===== src/rtl/fpalu_result_sink.sv =====
// Receiving end of the fpalu result stream: classifies each accepted IEEE-754 single
// result, buffers it in a first-word-fall-through FIFO and keeps saturating statistics.
module fpalu_result_sink #(
    parameter int DEPTH = 4,
    parameter int CNT_W = 16
) (
    input  logic                       clk,
    input  logic                       rst,
    input  logic                       in_valid,
    output logic                       in_ready,
    input  logic [31:0]                s_in,
    input  logic                       ovf_in,
    output logic                       out_valid,
    input  logic                       out_ready,
    output logic                       out_sign,
    output logic [7:0]                 out_exp,
    output logic [22:0]                out_frac,
    output logic [2:0]                 out_class,
    output logic                       out_ovf,
    output logic [$clog2(DEPTH):0]     fifo_count,
    output logic [CNT_W-1:0]           ovf_cnt,
    output logic [CNT_W-1:0]           inf_cnt,
    output logic [CNT_W-1:0]           nan_cnt
);
    localparam int AW = $clog2(DEPTH);
    localparam logic [AW:0] FULL_LEVEL = (AW + 1)'(DEPTH);

    localparam logic [2:0] CLS_ZERO   = 3'd0;
    localparam logic [2:0] CLS_DENORM = 3'd1;
    localparam logic [2:0] CLS_NORMAL = 3'd2;
    localparam logic [2:0] CLS_INF    = 3'd3;
    localparam logic [2:0] CLS_QNAN   = 3'd4;
    localparam logic [2:0] CLS_SNAN   = 3'd5;

    // Distributed storage: the head must be readable in the same cycle out_valid rises.
    logic [31:0] word_mem  [DEPTH];
    logic [2:0]  class_mem [DEPTH];
    logic        ovf_mem   [DEPTH];

    logic [AW-1:0] wr_ptr_reg;
    logic [AW-1:0] rd_ptr_reg;
    logic [AW:0]   count_reg;
    logic [AW:0]   count_next;
    logic [2:0]    cls_in;
    logic          push;
    logic          pop;
    logic [2:0]    cnt_inc;

    assign in_ready  = (count_reg != FULL_LEVEL);
    assign out_valid = (count_reg != '0);
    assign push      = in_valid & in_ready;
    assign pop       = out_valid & out_ready;

    always_comb begin
        cls_in = CLS_NORMAL;
        if (s_in[30:23] == 8'h00) begin
            cls_in = (s_in[22:0] == 23'd0) ? CLS_ZERO : CLS_DENORM;
        end else if (s_in[30:23] == 8'hFF) begin
            if (s_in[22:0] == 23'd0)
                cls_in = CLS_INF;
            else if (s_in[22])
                cls_in = CLS_QNAN;
            else
                cls_in = CLS_SNAN;
        end
    end

    always_ff @(posedge clk) begin
        if (push && !rst) begin
            word_mem[wr_ptr_reg]  <= s_in;
            class_mem[wr_ptr_reg] <= cls_in;
            ovf_mem[wr_ptr_reg]   <= ovf_in;
        end
    end

    always_comb begin
        count_next = count_reg;
        case ({push, pop})
            2'b10:   count_next = count_reg + 1'b1;
            2'b01:   count_next = count_reg - 1'b1;
            default: count_next = count_reg;
        endcase
    end

    // DEPTH is a power of two, so natural pointer overflow is the modulo wrap.
    always_ff @(posedge clk) begin
        if (rst) begin
            wr_ptr_reg <= '0;
            rd_ptr_reg <= '0;
            count_reg  <= '0;
        end else begin
            if (push)
                wr_ptr_reg <= wr_ptr_reg + 1'b1;
            if (pop)
                rd_ptr_reg <= rd_ptr_reg + 1'b1;
            count_reg <= count_next;
        end
    end

    assign out_sign   = word_mem[rd_ptr_reg][31];
    assign out_exp    = word_mem[rd_ptr_reg][30:23];
    assign out_frac   = word_mem[rd_ptr_reg][22:0];
    assign out_class  = class_mem[rd_ptr_reg];
    assign out_ovf    = ovf_mem[rd_ptr_reg];
    assign fifo_count = count_reg;

    assign cnt_inc = {push & ((cls_in == CLS_QNAN) | (cls_in == CLS_SNAN)),
                      push & (cls_in == CLS_INF),
                      push & ovf_in};

    generate
        for (genvar gi = 0; gi < 3; gi++) begin : g_cnt
            logic [CNT_W-1:0] cnt_reg;
            always_ff @(posedge clk) begin
                if (rst)
                    cnt_reg <= '0;
                else if (cnt_inc[gi] && (cnt_reg != '1))
                    cnt_reg <= cnt_reg + 1'b1;
            end
        end
    endgenerate

    assign ovf_cnt = g_cnt[0].cnt_reg;
    assign inf_cnt = g_cnt[1].cnt_reg;
    assign nan_cnt = g_cnt[2].cnt_reg;
endmodule


===== config.mk =====
export PLATFORM = asap7
export DESIGN_NAME = fpalu_result_sink
export DESIGN_NICKNAME = d
export VERILOG_FILES = /design/src/rtl/fpalu_result_sink.sv
export SDC_FILE = /design/constraint.sdc
export NUM_CORES = 1
export LEC_CHECK = 0
export BUFFER_PORTS_ARGS = -buffer_cell BUFx2_ASAP7_75t_R
export CAP_MARGIN = 20
export CORE_ASPECT_RATIO = 1.75
export CORE_MARGIN = 0.75
export CORE_UTILIZATION = 50
export CORNER = TC
export DETAILED_ROUTE_END_ITERATION = 10
export PLACE_DENSITY = 0.74
export SETUP_SLACK_MARGIN = 5.0
export SYNTH_ARGS = -nofsm -noshare
export SYNTH_HDL_FRONTEND = slang
export SYNTH_SLANG_ARGS = --single-unit

===== constraint.sdc =====
# times in ps, capacitances in fF
create_clock -name clk -period 263 [get_ports clk]
set_input_delay 39.45 -clock clk [delete_from_list [all_inputs] [get_ports clk]]
set_output_delay 39.45 -clock clk [all_outputs]
set_load 2 [all_outputs]

==> results.yml, run 1 <==
synth:
  syn_avg_cell_area_sq_um: 0.125
  synth_nets: 1130
  synth.area.top_cells: "DFFHQNx1 (43%), AO21x1 (14%), NOR2x1 (7.5%)"
  ys.flop_type: "DFFHQNx1"
  async_flop_share_pct: 0
  synth_seq_area_share_pct: 43.0
  synthCells: 1093
  syn-cell-area_sq_um: 136
  synth_warnings: 1
  yosysUniqueCellTypes: 42
  synth_top_area_share_pct: 43.0
  synth_top_area_cell: "DFFHQNx1"
  synth-seq-cells: 201
critical_path:
  crit_path_end_kind: "output port"
  worstPathArrival_ps: 309
  cp-start-kind: "register"
  path_class: "register to output port"
  required_ps: 224
  cp_max_fo: 7
clocking:
  clockBufferDepth: 3
  root_buffer: "BUFx8"
  numCtsBuffers: 12
  clkTransAtPathRegs_ps: 22
  insertion_delay_ps: 81
  cts.sinks: 201
  cts_tree: "built"
  htree_levels: 1
routing:
  first_iter_violations: 210
  firstDrtPassIters: 4
  vias_per_cell: 6.95
  vias: 10700
  wl_per_cell_um: 2.22
  routed_wl_um: 3420
  drc_errors: 0
  antenna_left: 0
sta:
  period_share_pct: 132
  rsz0062_at_grt: "true"
  holdWs_ps: 0.856
  fin_crit_ps: 348
  hold_viol: 0
  relSlewSlack_pct: 64.1
  fin_skew_ps: 8.47
  setup_violations: 174
  worst_slack_ps: -85.2
  final_max_slew_viol_count: 0
  fmax_mhz: 2870
  tightestPinTransition_ps: 115
final_layout:
  diodes: 0
  final_layout_size_suffix_gt1_share_pct: 43.0
  fin_nets: 1413
  largest-register: "word_mem"
  final_core_util_pct: 68.4
  synthToLayoutAreaGrowth_pct: 35.1
  largest_register_ffs: 128
power_and_ir_drop:
  p_leak_nw: 204
  peakVddDrop_v: 0.00706
  finalPower_w: 0.00324
  power_density_mw_per_mm2: 17600
grt:
  grt_first_pass_wirelength_um: 4820
  grt_overflow: 0
  grt_pass1_vias: 9950
  grt_usage_pct: 11.5
  grt_max_degree: 46
status:
  status: "complete, but fails checks"
  violations: "setup timing"
die:
  core_area_sq_um: 269
  rows: 80
  die_area_sq_um: 327
  die_w_um: 14.0
  die_h_um: 23.4
  start_util_pct: 50.6
  io_pins: 126
place:
  portBuffers: 125
  gp_congestion: 0.562
  pre_cts_ws_ps: -34.7
  dp_hpwl_um: 2080
worst_hold_path:
  hp-class: "input port to register"
run:
  cap_violations: 0
metrics by stage:
stage | instances | setup TNS [ps] | area, sq um
final | 1542 | -4016 | 184
after global routing | 1542 | -5460 | 184
after CTS | 1503 | -3295 | 175
after detailed placement | 1440 | -1371 | 160
after global placement | 1440 | -1188 | 160
after floorplan | 1093 | -796 | 140
repair_timing:
| item | in CTS | in global routing |
|---|---|---|
| endpoints found under the setup margin | 184 | 227 |
| setup buffers | 20 | 24 |
| hold buffers | 9 | 0 |
| gates resized for setup | 114 | 129 |
| gates cloned | 15 | 18 |
| endpoints found under the hold margin | 28 | 0 |
| pin swaps | 67 | 59 |
final timing paths:
check	from	endpoint	slack, ps	depth (start not counted)
setup reg to reg	nan_cnt[0]	nan_cnt[10]	-27	6
hold reg to reg	inf_cnt[15]	inf_cnt[15]	58	1
hold / removal	s_in[29]	word_mem[1][29]	0.9	3
setup / recovery	register	out_frac[22]	-85	6
metal layers:
metal | GRT usage, % | vias up | part of all wire [%] | wire (um)
M2 | 22.1 | 5833 | 31 | 1060
M1 | - | 4171 | - | -
M5 | 2.28 | 0 | 2.1 | 73
M4 | 2.42 | 95 | 9.3 | 317
M7 | 0 | - | 0 | 0
M6 | 0 | 0 | 0 | 0
M3 | 28.0 | 614 | 57 | 1970
cells in the mapped netlist (14+ instances only):
cell,n
DFFHQNx1,201
OR3x1,17
XNOR2x2,16
AND3x1,59
NOR2x1,117
BUFx2,56
OAI21x1,15
OR2x2,14
OR4x1,18
INVx1,133
AND2x2,57
OA211x2,41
AO21x1,224
NAND2x1,50
kinds of logic (layout without fill, tap and decap cells):
family,count (synthesis),count (layout),share of synthesized area [%]
compound gates,302,302,21.4
flops,201,201,43.0
buf+inv,202,489,8.25
xor+xnor,19,19,2.25
simple gates,369,371,25.1
where the power goes:
| group | switching, W | internal, W |
|---|---|---|
| Sequential | 0.000191 | 0.00131 |
| Combinational | 0.000428 | 0.000606 |
| Clock | 0.000326 | 0.000387 |
| Total | 0.000945 | 0.00230 |
worst max-delay path: stages, from the launching register on:
cell,delay (ps)
DFFHQNx3,82
BUFx6f,30
BUFx12f,21
NAND2x2,8
OA211x2,35
AO21x1,28
BUFx3,23
layout make-up:
| type | count | area [sq um] |
|---|---|---|
| tap | 160 | 4.67 |
| timing repair buffer | 334 | 36.6 |
| clock inverter | 1 | 0.379 |
| fill | 1291 | 85.2 |
| inverter | 135 | 6.23 |
| clock buffer | 19 | 4.80 |
| multi-input combinational | 692 | 72.9 |
| sequential | 201 | 58.7 |
cell usage in the layout (no fill, tap or decap), types with 4 or more instances in the layout:
cell type,n
BUFx2,108
NOR2x1,58
XNOR2x2,16
BUFx16f,11
NAND2x2,6
OR3x1,17
OR5x1,8
NOR2x2,62
BUFx4f,10
AOI21x1,7
NOR3x1,5
AND3x1,56
OR4x2,7
BUFx12f,34
AO21x1,222
DFFHQNx1,199
BUFx6f,42
INVx1,129
AND2x2,30
OAI21x1,15
OR2x2,14
NAND2x1,44
OA211x2,41
OR4x1,17
BUFx3,141
AND2x4,28
AOI211x1,4
AND4x2,4
OA21x2,5
No activity file was read; power rests on OpenSTA's default activity.
==> run 2: changes to the inputs <==
--- a/config.mk
+++ b/config.mk
@@ -5,14 +5,14 @@
 export SDC_FILE = /design/constraint.sdc
 export NUM_CORES = 1
 export LEC_CHECK = 0
-export BUFFER_PORTS_ARGS = -buffer_cell BUFx2_ASAP7_75t_R
 export CAP_MARGIN = 20
 export CORE_ASPECT_RATIO = 1.75
 export CORE_MARGIN = 0.75
 export CORE_UTILIZATION = 50
 export CORNER = TC
 export DETAILED_ROUTE_END_ITERATION = 10
-export PLACE_DENSITY = 0.74
+export DONT_BUFFER_PORTS = 1
+export PLACE_DENSITY = 0.7
 export SETUP_SLACK_MARGIN = 5.0
 export SYNTH_ARGS = -nofsm -noshare
 export SYNTH_HDL_FRONTEND = slang
==> results.yml, run 2 (synthesis results as in run 1) <==
routing:
  antenna_left: 0
  wl_per_cell_um: 2.37
  vias: 10300
  drc_errors: 0
  vias_per_cell: 7.12
  routed_wl_um: 3440
  firstDrtPassIters: 6
  first_iter_violations: 231
run:
  cap_violations: 0
grt:
  grt_first_pass_wirelength_um: 4850
  grt_overflow: 0
  grt_use_m4_pct: 2.53
  grt.m3_usage_pct: 27.3
  grt_usage_pct: 11.8
  grt_pass1_vias: 9468
  top_usage_layer: "M3"
  use_m2_pct: 23.5
  grt_max_degree: 37
power_and_ir_drop:
  peakVddDrop_v: 0.00570
  seqPwrFrac_pct: 47.9
  p_int_w: 0.00218
  power_density_mw_per_mm2: 17700
  switching_power_w: 0.000881
  finalPower_w: 0.00306
  comb_power_share_pct: 29.1
  pwr-share-clk_pct: 23.0
  p_leak_nw: 186
  swShare_pct: 28.8
sta:
  fmax_mhz: 3100
  fin_crit_ps: 323
  tightestPinTransition_ps: 108
  relSlewSlack_pct: 66.2
  setup_violations: 142
  period_share_pct: 123
  rsz0062_at_grt: "true"
  worst_slack_ps: -59.6
  hold_viol: 0
  final_max_slew_viol_count: 0
  fin_skew_ps: 7.56
clocking:
  clkTransAtPathRegs_ps: 19
  cts.sinks: 201
  cts_tree: "built"
  root_buffer: "BUFx8"
  numCtsBuffers: 12
  htree_levels: 1
  clockBufferDepth: 3
  insertion_delay_ps: 82
die:
  die_w_um: 14.0
  io_pins: 126
  start_util_pct: 50.6
  die_h_um: 23.4
  die_area_sq_um: 327
  core_area_sq_um: 269
  rows: 80
critical_path:
  cp_max_fo: 24
  crit_path_end_kind: "output port"
  worstPathArrival_ps: 283
  cp-start-kind: "register"
  worst_path_max_delay_cell: "DFFHQNx3"
  path_class: "register to output port"
  crit_family: "flip-flops"
  r2r_slack_ps: -30
  cpMostUsedCell: "AO21x1"
  rr_startpoint: "nan_cnt[0]"
  required_ps: 224
  path_buf_inv: 2
  critPathMaxStageDelay_ps: 75
  crit_chain: "BUFx6f, BUFx10, NOR2x1, AO21x1, AO21x1"
final_layout:
  mostFrequentLayoutCell: "AO21x1"
  final_core_util_pct: 64.4
  n_fill_cell: 1371
  layout_common_cells: "AO21x1 (213), DFFHQNx1 (199), INVx1 (132)"
  final_area_sq_um: 173
  final_layout_size_suffix_gt1_share_pct: 36.4
  synthToLayoutAreaGrowth_pct: 27.1
  largest-register: "word_mem"
  fin_nets: 1324
  largest_register_ffs: 128
  diodes: 0
place:
  dpl_cell_area_sq_um: 149
  gp_congestion: 0.555
  dp_hpwl_um: 1920
  portBuffers: 0
worst_hold_path:
  min_from: "s_in[20]"
  hp-class: "input port to register"
status:
  violations: "setup timing"
  status: "complete, but fails checks"
[run 2: final timing paths]
path	endpoint	cells past startpoint
max	out_exp[4]	5
min	word_mem[1][20]	3
max reg2reg	nan_cnt[2]	6
min reg2reg	word_mem[3][17]	2
[run 2: power by group through the flow]
stage / sequential [W] / clock, W / combinational [W]
2_1_floorplan: 0.00148 / 0 / 0.000694
3_3_place_gp: 0.00149 / 0 / 0.000755
3_5_place_dp: 0.00149 / 0 / 0.000759
4_1_cts: 0.00146 / 0.000706 / 0.000834
5_1_grt: 0.00148 / 0.000731 / 0.000930
6_report: 0.00146 / 0.000705 / 0.000891
[run 2: tightest hold or removal path, stage by stage]
cell    delay [ps]
BUFx2           15
BUFx2           21
AO21x1          20
[run 2: per-stage QoR]
| step | setup slack, ps | hold WS, ps | TNS (ps) | std cells |
|---|---|---|---|---|
| 6_report | -59.6 | 1.87 | -2959 | 1453 |
| 5_1_grt | -66.4 | -0.994 | -4138 | 1453 |
| 4_1_cts | -55.8 | 0.668 | -2372 | 1418 |
| 3_5_place_dp | -28.3 | 36.9 | -1094 | 1294 |
| 3_3_place_gp | -25.7 | 37.1 | -914 | 1294 |
| 2_1_floorplan | -25.7 | 46.9 | -796 | 1093 |
[run 2: per-layer routing]
layer / wire, um / vias up
M3: 1840 / 659
M4: 334 / 120
M1: - / 3993
M2: 1110 / 5563
M6: 0 / 2
M5: 144 / 2
M7: 6 / -
[run 2: what timing repair did]
action,4_1_cts,5_1_grt
setup buffers,18,20
hold buffers,70,5
cloned,16,13
pin swaps,46,71
endpoints found under the setup margin,206,200
resized for setup,71,103
hold endpoints to repair,145,7
[run 2: final cells by class]
cell class | count | area (sq um) | area share [%]
timing repair buffer | 246 | 28.0 | 16.2
tap | 160 | 4.67 | 2.69
inverter | 135 | 6.07 | 3.50
multi-input combinational | 691 | 70.9 | 40.9
sequential | 201 | 58.7 | 33.8
clock buffer | 18 | 4.68 | 2.70
clock inverter | 2 | 0.423 | 0.244
